$ cat src/rtl/colour_pkg.sv
// colour_pkg: shared definitions for the colour sequencer.
//   FRAME_CNT_W          width of the frame counters and of the phase output
//   FLIP_FRAMES_DEF      default number of frames between alternate pulses
//   SCHEME_FRAMES_DEF    default number of frames between automatic scheme changes
//   seq_state_e          sequencer state encoding
package colour_pkg;

    localparam int FRAME_CNT_W       = 10;
    localparam int FLIP_FRAMES_DEF   = 30;
    localparam int SCHEME_FRAMES_DEF = 600;

    typedef enum logic [1:0] {
        ST_IDLE  = 2'd0,
        ST_START = 2'd1,
        ST_RUN   = 2'd2
    } seq_state_e;

endpackage

$ cat src/rtl/frame_divider.sv
// frame_divider: modulo-N frame counter with a registered wrap pulse.
//   clk    in   clock
//   reset  in   asynchronous reset, active low
//   en     in   advance the count (one frame)
//   clr    in   synchronous clear; wins over en and suppresses the wrap pulse
//   cnt    out  current count, 0..N-1
//   wrap   out  one-cycle pulse in the cycle after the count wraps to 0
module frame_divider
    import colour_pkg::*;
#(
    parameter int N = 4
) (
    input  logic                   clk,
    input  logic                   reset,
    input  logic                   en,
    input  logic                   clr,
    output logic [FRAME_CNT_W-1:0] cnt,
    output logic                   wrap
);

    localparam logic [FRAME_CNT_W-1:0] LAST = FRAME_CNT_W'(N - 1);

    always_ff @(posedge clk or negedge reset) begin
        if (!reset) begin
            cnt  <= '0;
            wrap <= 1'b0;
        end else begin
            wrap <= 1'b0;
            if (clr) begin
                cnt <= '0;
            end else if (en) begin
                if (cnt == LAST) begin
                    cnt  <= '0;
                    wrap <= 1'b1;
                end else begin
                    cnt <= cnt + 1'b1;
                end
            end
        end
    end

endmodule

$ cat src/rtl/colour_sequencer.sv
// colour_sequencer: schedules background flips and colour scheme changes on
// frame boundaries, plus a level-up request/acknowledge handshake.
//   clk             in   pixel clock
//   reset           in   asynchronous reset, active low
//   frame_start     in   one-cycle pulse at start of vertical blanking
//   running         in   game active level
//   level_up_req    in   held high until acknowledged
//   level_up_ack    out  one-cycle acknowledge
//   alternate       out  one-cycle background flip pulse
//   change_colours  out  one-cycle new-scheme pulse
//   phase           out  flip counter value
//
// state | meaning
// IDLE  | game stopped, counters held at 0, waiting for a frame while running
// START | next frame issues the opening scheme change (and services a request)
// RUN   | counting frames, periodic flips and scheme changes
module colour_sequencer
    import colour_pkg::*;
#(
    parameter int FLIP_FRAMES   = FLIP_FRAMES_DEF,
    parameter int SCHEME_FRAMES = SCHEME_FRAMES_DEF
) (
    input  logic                   clk,
    input  logic                   reset,
    input  logic                   frame_start,
    input  logic                   running,
    input  logic                   level_up_req,
    output logic                   level_up_ack,
    output logic                   alternate,
    output logic                   change_colours,
    output logic [FRAME_CNT_W-1:0] phase
);

    seq_state_e state_q, state_d;
    logic       pending_q, pending_d;
    logic       ack_q, ack_d;
    logic       chg_q, chg_d;
    logic       cnt_en, cnt_clr, scheme_force;
    logic       flip_wrap, scheme_wrap;
    logic [FRAME_CNT_W-1:0] flip_cnt, scheme_cnt;

    always_ff @(posedge clk or negedge reset) begin
        if (!reset) begin
            state_q   <= ST_IDLE;
            pending_q <= 1'b0;
            ack_q     <= 1'b0;
            chg_q     <= 1'b0;
        end else begin
            state_q   <= state_d;
            pending_q <= pending_d;
            ack_q     <= ack_d;
            chg_q     <= chg_d;
        end
    end

    always_comb begin
        state_d      = state_q;
        ack_d        = 1'b0;
        chg_d        = 1'b0;
        cnt_en       = 1'b0;
        cnt_clr      = 1'b0;
        scheme_force = 1'b0;
        if (!running) begin
            // Stopping wins over a coincident frame: no pulses for it.
            state_d = ST_IDLE;
            cnt_clr = 1'b1;
        end else begin
            case (state_q)
                ST_IDLE: begin
                    cnt_clr = 1'b1;
                    if (frame_start) state_d = ST_START;
                end
                ST_START: begin
                    cnt_clr = 1'b1;
                    if (frame_start) begin
                        chg_d   = 1'b1;
                        ack_d   = pending_q;
                        state_d = ST_RUN;
                    end
                end
                ST_RUN: begin
                    if (frame_start) begin
                        cnt_en = 1'b1;
                        if (pending_q) begin
                            // Restart the scheme period from this frame; a
                            // coincident wrap merges into this single pulse.
                            chg_d        = 1'b1;
                            ack_d        = 1'b1;
                            scheme_force = 1'b1;
                        end
                    end
                end
                default: begin
                    state_d = ST_IDLE;
                    cnt_clr = 1'b1;
                end
            endcase
        end
    end

    // The ack cycle masks req so a held request is not re-registered; req
    // still high one cycle later counts as a new request.
    always_comb begin
        if (ack_d) pending_d = 1'b0;
        else       pending_d = pending_q | (level_up_req & ~ack_q);
    end

    frame_divider #(.N(FLIP_FRAMES)) u_flip (
        .clk   (clk),
        .reset (reset),
        .en    (cnt_en),
        .clr   (cnt_clr),
        .cnt   (flip_cnt),
        .wrap  (flip_wrap)
    );

    frame_divider #(.N(SCHEME_FRAMES)) u_scheme (
        .clk   (clk),
        .reset (reset),
        .en    (cnt_en),
        .clr   (cnt_clr | scheme_force),
        .cnt   (scheme_cnt),
        .wrap  (scheme_wrap)
    );

    assign level_up_ack   = ack_q;
    assign alternate      = flip_wrap;
    assign change_colours = chg_q | scheme_wrap;
    assign phase          = flip_cnt;

    logic unused_scheme_cnt;
    assign unused_scheme_cnt = ^scheme_cnt;

endmodule

$ cat config.mk
export PLATFORM = asap7
export DESIGN_NAME = colour_sequencer
export DESIGN_NICKNAME = d
export VERILOG_FILES = /design/src/rtl/colour_pkg.sv /design/src/rtl/frame_divider.sv /design/src/rtl/colour_sequencer.sv
export SDC_FILE = /design/constraint.sdc
export NUM_CORES = 1
export LEC_CHECK = 0
export BUFFER_PORTS_ARGS = -buffer_cell BUFx4_ASAP7_75t_R
export CAP_MARGIN = 20
export CORE_MARGIN = 2.5
export CORE_UTILIZATION = 53
export CORNER = TC
export CTS_CLUSTER_DIAMETER = 25
export CTS_CLUSTER_SIZE = 8
export DETAILED_ROUTE_END_ITERATION = 12
export MAX_ROUTING_LAYER = M5
export PLACE_DENSITY = 0.83
export SYNTH_ARGS = -nofsm -noshare
export SYNTH_HDL_FRONTEND = slang
export SYNTH_HIERARCHICAL = 1
export SYNTH_MINIMUM_KEEP_SIZE = 0
export SYNTH_SLANG_ARGS = --single-unit
export TNS_END_PERCENT = 5
$ cat constraint.sdc
# times in ps, capacitances in fF
create_clock -name clk -period 340 [get_ports clk]
set_input_delay 68 -clock clk [delete_from_list [all_inputs] [get_ports clk]]
set_output_delay 68 -clock clk [all_outputs]
set_load 1 [all_outputs]
After elaboration in Yosys (flattened, before gate mapping)
Index checks and enable logic that the tools add are counted.
W data, S select, Z words.
{"block": "word_totals", "out_inout_bits": 13, "inputBits": 5, "register_bits": 27, "word_cells": 57}
{"block": "op_classes", "mux": 31, "reduce_logical": 4, "add_sub_neg": 2, "eq_ne": 7, "bitwise": 5}
{"operator": "$mux W10", "n": 6}
{"operator": "$add A10 B1 Y10 const B", "n": 2}
{"operator": "$mux W1", "n": 19}
{"operator": "$eq A10 B10 Y1 const B", "n": 1}
{"operator": "$eq A10 B5 Y1 const B", "n": 1}
{"operator": "$mux W2", "n": 3}
{"operator": "$ne A3 B3 Y1 const B", "n": 2}
{"operator": "$pmux W2 S3", "n": 1}
{"operator": "$pmux W1 S2", "n": 2}
{"operator": "$reduce_bool A2 Y1", "n": 2}
{"operator": "$or A1 B1 Y1", "n": 3}
{"operator": "$reduce_and A3 Y1", "n": 1}
{"operator": "$eq A2 B1 Y1 const B", "n": 1}
{"operator": "$eq A2 B2 Y1 const B", "n": 1}
{"operator": "$logic_not A2 Y1", "n": 1}
{"operator": "$ne A2 B2 Y1 const B", "n": 1}
{"operator": "$and A1 B1 Y1", "n": 1}
{"operator": "$not A1 Y1", "n": 1}

Logic depth before layout (Yosys ltp)
Gate-level depths: netlist of run 1.
{"block": "logic_depth", "ltp_word": 6, "depth_mapped": 8, "ltp_nobuf": 7}

Hierarchy
The synthesis of run 1 kept the hierarchy.
{"mod": "frame_divider (u_flip)", "seq_area_each_um2": 4.170, "cells_per_inst": 67, "area_per_inst_um2": 9.302, "instances": 1}
{"mod": "frame_divider (u_scheme)", "seq_area_each_um2": 4.170, "cells_per_inst": 61, "area_per_inst_um2": 8.806, "instances": 1}
{"mod": "colour_sequencer", "seq_area_each_um2": 1.895, "cells_per_inst": 28, "area_per_inst_um2": 3.937, "instances": 1}

Least setup slack after synthesis of run 1
OpenSTA, ideal clock, no wires.
{"block": "synth_path", "path_type": "flip-flop to flip-flop", "start": "register state_q[1]", "end": "register u_flip.cnt[9]", "n_path_buf": 1, "arrival_ps": 322.6, "period_less_slack_ps": 330.5, "path_stages_with_launch": 9, "t_required_ps": 332.2, "path_slack_ps": 9.5, "setup_time_ps": 7.8, "path_cell_list": "DFFASRHQNx1 > INVx1 > AND2x2 > AND3x1 > BUFx2 > INVx1 > OR5x1 > OR5x1 > AND3x2"}
{"block": "synth_via", "elab_chain_cells": 4, "word_cells_on_any_way": 7, "classes_between": "eq/ne (1); mux (5); reduce/logical (1)"}
{"element": "from (decl)", "line": "colour_sequencer.sv:34", "text": "seq_state_e state_q, state_d;"}
{"element": "from (signal assigned)", "line": "colour_sequencer.sv:49", "text": "state_q <= state_d;"}
{"element": "$eq A2 B2 Y1", "line": "colour_sequencer.sv:68", "text": "case (state_q)"}
{"element": "$mux W1", "line": "colour_sequencer.sv:68"}
{"element": "$mux W1", "line": "colour_sequencer.sv:63", "text": "if (!running) begin"}
{"element": "via cnt_en", "line": "colour_sequencer.sv:38", "text": "logic cnt_en, cnt_clr, scheme_force;"}
{"element": "$reduce_bool A2 Y1 (no line)"}
{"element": "to (signal assigned)", "line": "frame_divider.sv:36", "text": "cnt <= cnt + 1'b1;"}
{"element": "to (decl)", "line": "frame_divider.sv:17", "text": "output logic [FRAME_CNT_W-1:0] cnt,"}
The timed path passes the listed nets, and every way through them passes these cells.
A chain may end at the register's enable or synchronous reset.

Worst setup path in the final report of run 1
{"block": "layout_path", "start": "register state_q[0]", "end": "register u_scheme.cnt[4]"}
{"block": "layout_via", "elab_chain_cells": 5, "word_cells_on_any_way": 10, "classes_between": "eq/ne (1); mux (7); bitwise (1); reduce/logical (1)"}
{"element": "$eq A2 B2 Y1 (*)", "line": "colour_sequencer.sv:68"}
{"element": "$mux W1 (*)", "line": "colour_sequencer.sv:68"}
{"element": "$mux W1 (*)", "line": "colour_sequencer.sv:63"}
{"element": "via cnt_clr", "line": "colour_sequencer.sv:38"}
{"element": "$or A1 B1 Y1 (*)", "line": "colour_sequencer.sv:121", "text": ".clr (cnt_clr | scheme_force),"}
{"element": "$mux W10 or $reduce_bool A2 Y1 (tied branches)"}
{"element": "to (signal assigned)", "line": "frame_divider.sv:36"}
{"element": "to (decl)", "line": "frame_divider.sv:17"}
The timed path passes the listed nets; every way through them passes the cells marked *.

==> results.md, run 1 <==
* Sequential area share after synthesis at 0.464
* Syn Std Cell Area at 22.0 µm²
* Vias/cell at 5.97
* Synth Flop Type: DFFASRHQNx1
* Row cnt at 23
* CP Capture Type: flip-flop
* Io pins at 18
* Clock Tree Root: BUFx2
* Combinational group share of total power at 0.148
* Layout Skew at 5.40 ps
* Total Nets Final at 208
* Power Total at 111 µW
* M3 GRT Util at 0.0812
* Mapped Cells at 156
* Vias in the first global route at 1485
* TritonCTS Buffers at 3
* DR vias at 1481
* Top cell type by total area after synthesis: DFFASRHQNx1
* Peak fanout along the critical path at 5
* IO buf count at 17
* Placer Congestion at 0.561
* WP data arrival at 351 ps
* Tcrit/Tclk final at 0.916
* Critical Path RT at 380 ps
* Main area contributors after synthesis: DFFASRHQNx1, XNOR2x2, INVx1
* Initial DRC Count at 56
* Synth top cells by count: INVx1, DFFASRHQNx1, AND2x2, XNOR2x2
* H-tree depth at 1
* Antenna Cells at 0
* Fraction of layout cells with a size suffix above 1 at 0.307
* Int Pwr at 73.0 µW
* GR Util M2 at 0.0708
* PwrDens at 4180 nW/µm²
* Final worst path period need at 312 ps
* Overflow after GRT at 0
* Die ar. at 131 µm²
* Worst-Margin Slew at 68.4 ps
* Max Freq at 3210 MHz
* Async S/R FF share, synth at 1.00
* Starting Density at 0.557
* Fillers at 212
* M3 Routed Length at 216 µm
* Crit path cell chain: INVx1, OR3x2, AO21x1, NOR2x1, NOR2x1, XNOR2x2, AND2x2
* Worst relative slew slack at 0.786
* Setup violations, final at 0
* Footprint of the multi-input gates at 10.1 µm²
* Total net switching power at 38.1 µW
* Antenna Violating Nets Remaining at 0
* Count of cell types in the netlist at 31
* Core area at 39.6 µm²
* Sequential group share of total power at 0.502
* Post-CTS Hold Buffers at 0
* Worst slack, placed at 30.5 ps
* WL M2 at 135 µm
* Die Wd at 11.4 µm
* Post-DP HPWL at 331 µm
* RSZ-0062 raised after global routing: false
* Kind of critical path: flip-flop to flip-flop
* Post-layout worst setup margin at 28.5 ps
* Post-CTS setup buffers at 0
* Yosys top cell area share at 0.464
* Hold Vio Cnt, Final at 0
* WP buf/inv at 1
* Largest net degree at the start of global routing at 28
* Hold Crit Class: primary input to async pin
* M4 WL post-DR at 47 µm
* Slowest-stage cell, CP: DFFASRHQNx1
* Most frequent CP cell: NOR2x1
* Drt pass-1 iters at 3
* Gr usage total at 0.0501
* Yosys warning count at 34
* Clock Path Buffers at 2
* Count leader, synth: INVx1
* First-pass GRT wire length at 685 µm
* Clock Latency Late Sink at 51 ps
* Clock power frac at 0.350
* Syn Area/Cell at 0.141 µm²
* Delay-heaviest family, CP: simple AND/OR/NAND/NOR gates
* FF/Latch Area at 10.2 µm²
* Die height at 11.4 µm
* Resized Gates After CTS at 0
* WL final at 414 µm
* Max VDD drop at 1.69 mV
* Outcome: completed
* # Max-Cap Violations at 0
* Post-DR wirelength/cell at 1.67 µm
* Max Slew Vio Count at 0
* Switching fraction of total power at 0.343
* Setup TNS at 0 ps
* Busiest grt layer: M3
* M4 GRT Util at 0.0221
* TritonCTS Sinks at 27
* Area Overhead vs Synth at 20.5%
* Hold slack at 17.9 ps
* CP peak stage delay at 85 ps
* CTS tree: built
* Clock slew at reported path FFs at 44 ps
* Leak at 0.0205 µW
* Yosys reg bits at 27
* Worst Setup Start Kind: flip-flop
* DRC viols at 0
==> power by group through the flow <==
stage / registers [µW] / clock network [µW] / logic [µW]
CTS: 55.7 / 39.8 / 16.4
finish: 55.7 / 38.9 / 16.4
detailed placement: 57.9 / 0 / 16.3
floorplan: 58.1 / 0 / 10.4
global placement: 57.8 / 0 / 15.9
global route: 55.9 / 42.6 / 17.4
==> registers in the layout, indices dropped and copies added (netlist names) <==
| signal | flops |
|---|---|
| u_flip/cnt | 10 |
| u_scheme/cnt | 10 |
| state_q | 2 |
| chg_q | 1 |
| level_up_ack | 1 |
| pending_q | 1 |
| u_flip/wrap | 1 |
| u_scheme/wrap | 1 |
==> metal layers <==
layer,share of wire,vias to the layer above
M1,-,570
M2,0.33,841
M3,0.52,62
M4,0.11,8
M5,0.034,0
M6,0,0
M7,0,-
==> worst paths after layout <==
path,start,end,slack (ps),cells after the start
min in group clk,running,state_q[1],36,2
worst max-delay path,state_q[0],u_scheme/cnt[4],28,7
worst min-delay path,reset,u_scheme/wrap,18,1
max in group asynchronous,reset,u_scheme/cnt[8],296,1
worst min register to register,level_up_ack,pending_q,71,2
worst max register to register,state_q[0],u_scheme/cnt[4],28,7
==> worst reg2reg max path, delay by kind of cell (launching register included) <==
| kind | cells | stage delay, ps |
|---|---|---|
| xor gates and xnor gates | 1 | 32 |
| AOI/OAI and AO/OA | 1 | 38 |
| buffers and inverters | 1 | 23 |
| and+or+nand+nor | 4 | 123 |
| DFF | 1 | 85 |
==> per-stage QoR <==
stage               area, µm²  std cells   util
finish                   26.6        248  0.671
global placement         26.3        244  0.664
floorplan                23.1        180      -
global route             26.6        248  0.671
CTS                      26.6        248  0.671
detailed placement       26.3        244  0.664
==> area by class of cell <==
type | count | share of cell area
timing repair buffer | 19 | 0.0719
clock buffer | 4 | 0.0110
multi-input combinational | 92 | 0.382
sequential | 27 | 0.385
inverter | 33 | 0.0549
tie | 27 | 0.0445
tap | 46 | 0.0505
==> layout by cell type (no fill, tap or decap), types with 3 or more instances in the layout <==
cell         count
INVx1           32
XNOR2x1          3
AO21x1           6
DFFASRHQNx1     27
AND4x1           3
XNOR2x2         11
AND5x1           3
BUFx4           17
AND3x1           8
TIEHIx1         27
OR4x1            4
BUFx2            4
OR3x1            7
OA21x2           3
OR5x1            4
NOR2x1           8
AND2x2          11
OA211x2          3
==> cell families (layout without fill, tap and decap cells) <==
kind of cell | after synthesis | count (layout) | share of synthesized area
AND/OR/NAND/NOR | 62 | 62 | 0.279
buffers and inverters | 34 | 56 | 0.0694
flip-flops | 27 | 27 | 0.464
AO/OA/AOI/OAI | 15 | 15 | 0.0694
XOR/XNOR | 15 | 15 | 0.112
other | 3 | 27 | 0.00595
Note: power is estimated with default switching activity, not from simulation.
==> inputs of run 2 (changes only) <==
--- a/config.mk
+++ b/config.mk
@@ -8,13 +8,13 @@
 export BUFFER_PORTS_ARGS = -buffer_cell BUFx4_ASAP7_75t_R
 export CAP_MARGIN = 20
 export CORE_MARGIN = 2.5
-export CORE_UTILIZATION = 53
+export CORE_UTILIZATION = 60
 export CORNER = TC
 export CTS_CLUSTER_DIAMETER = 25
 export CTS_CLUSTER_SIZE = 8
 export DETAILED_ROUTE_END_ITERATION = 12
 export MAX_ROUTING_LAYER = M5
-export PLACE_DENSITY = 0.83
+export PLACE_DENSITY = 0.89
 export SYNTH_ARGS = -nofsm -noshare
 export SYNTH_HDL_FRONTEND = slang
 export SYNTH_HIERARCHICAL = 1
==> constraint.sdc (replaced) <==
# times in ps, capacitances in fF
create_clock -name clk -period 360 [get_ports clk]
set_input_delay 72 -clock clk [delete_from_list [all_inputs] [get_ports clk]]
set_output_delay 72 -clock clk [all_outputs]
set_load 1 [all_outputs]
==> run 2 against run 1 <==
Against the previous run: die area down 6.7%; via count grew 2.7%; worst setup slack better by 18 ps.
==> results.md, run 2 (synthesis gave the netlist of run 1 again) <==
* Peak fanout along the critical path at 7
* CP peak stage delay at 86 ps
* Gr usage total at 0.0515
* WL final at 394 µm
* Worst Setup Start Kind: flip-flop
* Placer Congestion at 0.527
* Worst relative slew slack at 0.792
* Clock slew at reported path FFs at 45 ps
* Vias in the first global route at 1406
* Outcome: completed
* Overflow after GRT at 0
* Critical Path RT at 401 ps
* IO buf count at 17
* Resized Gates After CTS at 0
* Setup TNS at 0 ps
* Post-layout worst setup margin at 46.8 ps
* Slowest-stage cell, CP: DFFASRHQNx1
* Max Freq at 3190 MHz
* Worst-Margin Slew at 66.6 ps
* Post-CTS Hold Buffers at 0
* Clock Path Buffers at 2
* Most frequent cells in the layout: INVx1, DFFASRHQNx1, TIEHIx1
* Die height at 11.1 µm
* PwrDens at 4320 nW/µm²
* Antenna Violating Nets Remaining at 0
* Clock Latency Late Sink at 52 ps
* CP Capture Type: flip-flop
* Io pins at 18
* Starting Density at 0.649
* Die Wd at 11.1 µm
* TritonCTS Sinks at 27
* Max VDD drop at 1.73 mV
* CTS tree: built
* Post-DP HPWL at 310 µm
* Core area at 34.0 µm²
* Leak at 0.0208 µW
* RSZ-0062 raised after global routing: false
* H-tree depth at 1
* Post-CTS setup buffers at 0
* Largest net degree at the start of global routing at 28
* Vias/cell at 6.23
* Kind of critical path: flip-flop to flip-flop
* Max Slew Vio Count at 0
* TritonCTS Buffers at 3
* Fraction of layout cells with a size suffix above 1 at 0.307
* Regs by FF count: u_flip/cnt: 10 flops, u_scheme/cnt: 10 flops, state_q: 2 flops
* Crit path cell chain: AND2x2, AND3x1, BUFx3, AND5x1, AO21x1, AND3x2
* Area Overhead vs Synth at 20.6%
* Antenna Cells at 0
* First-pass GRT wire length at 652 µm
* Commonest non-fill, non-tap cell in the layout: INVx1
* Hold Vio Cnt, Final at 0
* Die ar. at 122 µm²
* Setup violations, final at 0
* Layout Skew at 5.26 ps
* Tcrit/Tclk final at 0.870
* DRC viols at 0
* Post-DR wirelength/cell at 1.61 µm
* Initial DRC Count at 42
* Clock Tree Root: BUFx2
* DR vias at 1521
* Total Nets Final at 208
* Worst slack, placed at 50.2 ps
* Non-Filler Instances at 244
* R2R setup slack at 47 ps
* WP data arrival at 354 ps
* Hold Crit Class: primary input to async pin
* Placed Cells at 240
* Row cnt at 21
* # Max-Cap Violations at 0
* Final worst path period need at 313 ps
* Drt pass-1 iters at 2
## run 2: final timing paths
| kind | from | to | cells past startpoint |
|---|---|---|---|
| min reg2reg | level_up_ack | pending_q | 2 |
| min | reset | u_scheme/cnt[7] | 1 |
| max in group asynchronous | reset | u_flip/cnt[1] | 1 |
| max reg2reg | state_q[0] | u_flip/cnt[9] | 6 |
| min in group clk | running | state_q[0] | 2 |
| max | state_q[0] | u_flip/cnt[9] | 6 |
## run 2: routing by layer
metal  track usage  up-vias  wire (µm)
M2          0.0819      813        133
M6               -        0          0
M5         0.00733        0          6
M4          0.0170       13         49
M3          0.0842      124        204
M7               -        -          0
M1               -      571          -
## run 2: report_power, final
part	total, µW	switching, µW	internal (µW)
sequential	52.6	1.23	51.4
combinational	15.5	9.40	6.12
clock	46.6	26.3	20.3
total	115	36.9	77.8
## run 2: metrics by stage
step | utilization | power [µW] | cell area [µm²] | hold WS, ps
finish | 0.782 | 115 | 26.6 | 21.1
global placement | 0.770 | 69.7 | 26.2 | 73.3
floorplan | - | 64.7 | 23.1 | 50.8
CTS | 0.782 | 116 | 26.6 | 22.0
detailed placement | 0.770 | 70.1 | 26.2 | 75.1
global route | 0.782 | 118 | 26.6 | 18.6
## run 2: cell type report
class                      count  area, µm²
clock buffer                   4      0.423
inverter                      33       1.46
timing repair buffer          19       1.91
tap                           42       1.22
tie                           27       1.18
sequential                    27       10.2
multi-input combinational     92       10.1
fill                         164       7.41
## run 2: critical path, delay by kind of cell, from the launching register on
family / cells / cell delay (ps)
buffers and inverters: 1 / 34
flip-flops: 1 / 86
AND/OR/NAND/NOR: 4 / 155
AO/OA/AOI/OAI: 1 / 25
==> inputs of run 3 (changes only) <==
--- a/config.mk
+++ b/config.mk
@@ -5,19 +5,18 @@
 export SDC_FILE = /design/constraint.sdc
 export NUM_CORES = 1
 export LEC_CHECK = 0
+export ABC_AREA = 1
 export BUFFER_PORTS_ARGS = -buffer_cell BUFx4_ASAP7_75t_R
 export CAP_MARGIN = 20
 export CORE_MARGIN = 2.5
-export CORE_UTILIZATION = 60
+export CORE_UTILIZATION = 59
 export CORNER = TC
 export CTS_CLUSTER_DIAMETER = 25
 export CTS_CLUSTER_SIZE = 8
 export DETAILED_ROUTE_END_ITERATION = 12
 export MAX_ROUTING_LAYER = M5
-export PLACE_DENSITY = 0.89
+export PLACE_DENSITY = 0.87
 export SYNTH_ARGS = -nofsm -noshare
 export SYNTH_HDL_FRONTEND = slang
-export SYNTH_HIERARCHICAL = 1
-export SYNTH_MINIMUM_KEEP_SIZE = 0
 export SYNTH_SLANG_ARGS = --single-unit
 export TNS_END_PERCENT = 5
==> constraint.sdc (replaced) <==
# times in ps, capacitances in fF
create_clock -name clk -period 290 [get_ports clk]
set_input_delay 58 -clock clk [delete_from_list [all_inputs] [get_ports clk]]
set_output_delay 58 -clock clk [all_outputs]
set_load 1 [all_outputs]
==> run 3 against run 2 <==
Against the previous run: hold slack worse by 12 ps; synthesized cell count is 6.4% higher; highest routed layer unchanged; first-iteration DRC count is 43% lower; power is 27% higher; worst setup slack worse by 19 ps; largest power group unchanged; clock skew is 0.24 ps higher; sequential power is 33% higher; routed wire length is 1.0% higher; critical path depth is 1 higher; clock power is 3% lower; non-clock buffer count stayed put.
==> results.md, run 3 <==
* Yosys warning count at 1
* Worst-Margin Slew at 68.4 ps
* Hold Crit Class: primary input to async pin
* Hold slack at 9.18 ps
* Yosys top cell area share at 0.419
* Clock slew at reported path FFs at 44 ps
* Largest net degree at the start of global routing at 28
* Top cell type by total area after synthesis: DFFASRHQNx1
* Outcome: completed
* Max Slew Vio Count at 0
* Count of cell types in the netlist at 33
* Vias/cell at 5.84
* Yosys reg bits at 27
* First-pass GRT wire length at 691 µm
* Kind of critical path: flip-flop to flip-flop
* Worst Setup Start Kind: flip-flop
* Synth top cells by count: DFFASRHQNx1, NOR2x1, INVx1, NAND2x1, NOR3x1
* Top Layer Used: M5
* Post-DP HPWL at 324 µm
* Antenna Cells at 0
* Placer Congestion at 0.551
* Fraction of layout cells with a size suffix above 1 at 0.280
* WL final at 398 µm
* Final worst path period need at 262 ps
* WL M2 at 144 µm
* Crit path cell chain: INVx3, NOR2x2, NAND3x2, BUFx3, NAND2x2, XOR2x1, NOR2x1
* Post-DR wirelength/cell at 1.55 µm
* Sequential area share after synthesis at 0.419
* Post-CTS Hold Buffers at 0
* TritonCTS Buffers at 3
* Fillers at 211
* Most frequent cells in the layout: DFFASRHQNx1, TIEHIx1, NOR2x1
* Drt pass-1 iters at 2
* WP data arrival at 296 ps
* Mapped Cells at 166
* RSZ-0062 raised after global routing: false
* DRC viols at 0
* Slowest-stage cell, CP: DFFASRHQNx1
* Synth Flop Type: DFFASRHQNx1
* Main area contributors after synthesis: DFFASRHQNx1, NOR2x1, NOR3x1
* Leak at 0.0209 µW
* M4 WL post-DR at 41 µm
* Max VDD drop at 2.59 mV
* Initial DRC Count at 24
* Die ar. at 131 µm²
* Core area at 39.6 µm²
* Layout Skew at 5.50 ps
* M3 Routed Length at 206 µm
* Row cnt at 23
* PwrDens at 5080 nW/µm²
* # Max-Cap Violations at 0
* Async S/R FF share, synth at 1.00
* Die Wd at 11.4 µm
* Max Freq at 3820 MHz
* Post-CTS setup buffers at 0
* Peak fanout along the critical path at 7
* DR vias at 1501
* Setup TNS at 0 ps
* Clock Tree Root: BUFx2
* CP peak stage delay at 87 ps
* Hold Vio Cnt, Final at 0
* Io pins at 18
* Tcrit/Tclk final at 0.904
* Antenna Violating Nets Remaining at 0
* Clock Latency Late Sink at 51 ps
* Total Nets Final at 217
* Clock Path Buffers at 2
* Resized Gates After CTS at 0
* CP Capture Type: flip-flop
* Starting Density at 0.617
* Critical Path RT at 324 ps
* Die height at 11.4 µm
* Regs by FF count: u_flip.cnt: 10 flops, u_scheme.cnt: 10 flops, state_q: 2 flops
* Syn Area/Cell at 0.147 µm²
* Post-layout worst setup margin at 28.0 ps
* Vias in the first global route at 1463
* CTS tree: built
* IO buf count at 17
* Count leader, synth: DFFASRHQNx1
* Gr usage total at 0.0507
* Setup violations, final at 0
* Area Overhead vs Synth at 17.3%
* Worst slack, placed at 33.9 ps
* Worst relative slew slack at 0.786
* H-tree depth at 1
* Overflow after GRT at 0
* TritonCTS Sinks at 27
* Syn Std Cell Area at 24.4 µm²
-- run 3: changes by cell type after synthesis, sizes merged, moves of 5 or more --
cell / previous run / this run
XOR2: 1 / 6
OAI21: 1 / 6
NOR2: 9 / 26
OR5: 5 / 0
OR3: 8 / 1
NOR3: 2 / 10
XNOR2: 14 / 0
INV: 33 / 27
OR4: 5 / 0
NAND2: 2 / 13
-- run 3: per-stage QoR --
step | instance area [µm²] | total power (µW) | utilization | cells
floorplan | 25.6 | 93.8 | - | 192
global placement | 28.4 | 102 | 0.717 | 253
detailed placement | 28.4 | 103 | 0.717 | 253
CTS | 28.6 | 146 | 0.724 | 257
global route | 28.6 | 152 | 0.724 | 257
finish | 28.6 | 145 | 0.724 | 257
-- run 3: logic make-up (layout without fill, tap and decap cells) --
family                    Yosys count  count (layout)  share of synthesized area
DFF                                27              27                      0.419
xor gates and xnor gates            6               6                     0.0400
and+or+nand+nor                    74              74                      0.338
buffers and inverters              31              50                     0.0740
AOI/OAI and AO/OA                  27              27                      0.127
other                               1              27                    0.00179
-- run 3: routing by layer --
| layer | vias up | GRT usage |
|---|---|---|
| M1 | 592 | - |
| M2 | 827 | 0.0862 |
| M3 | 71 | 0.0789 |
| M4 | 11 | 0.0152 |
| M5 | 0 | 0.00793 |
| M6 | 0 | - |
| M7 | - | - |
-- run 3: power by group --
group,switching [µW],internal (µW)
registers,3.20,66.7
logic,17.6,12.5
clock network,31.3,14.2
total,52.1,93.4
-- run 3: final cells by class --
cell class              instances  area [µm²]  share of cell area
flip-flops and latches         27        10.2               0.357
multi-input cells             107        12.3               0.431
tie cells                      27        1.18              0.0412
inverters                      27        1.36              0.0473
well taps                      46        1.34              0.0468
clock buffers                   4       0.292              0.0102
repair buffers                 19        1.91              0.0667
-- run 3: worst max-delay path: cells and delay by family (launching register included) --
kind / cells / cell delay [ps]
buffers and inverters: 2 / 55
AND/OR/NAND/NOR: 4 / 73
flip-flops: 1 / 87
XOR/XNOR: 1 / 26
-- run 3: path summary, 6_finish.rpt --
kind                       cells after the start               to  slack [ps]             from
setup reg to reg                               7  u_scheme.cnt[4]          28       state_q[0]
setup / recovery                               7  u_scheme.cnt[4]          28       state_q[0]
min in group clk                               3        pending_q          29     level_up_req
hold / removal                                 1  u_scheme.cnt[3]           9            reset
max in group asynchronous                      1    u_flip.cnt[5]         257            reset
hold reg to reg                                1  u_scheme.cnt[5]          72  u_scheme.cnt[5]
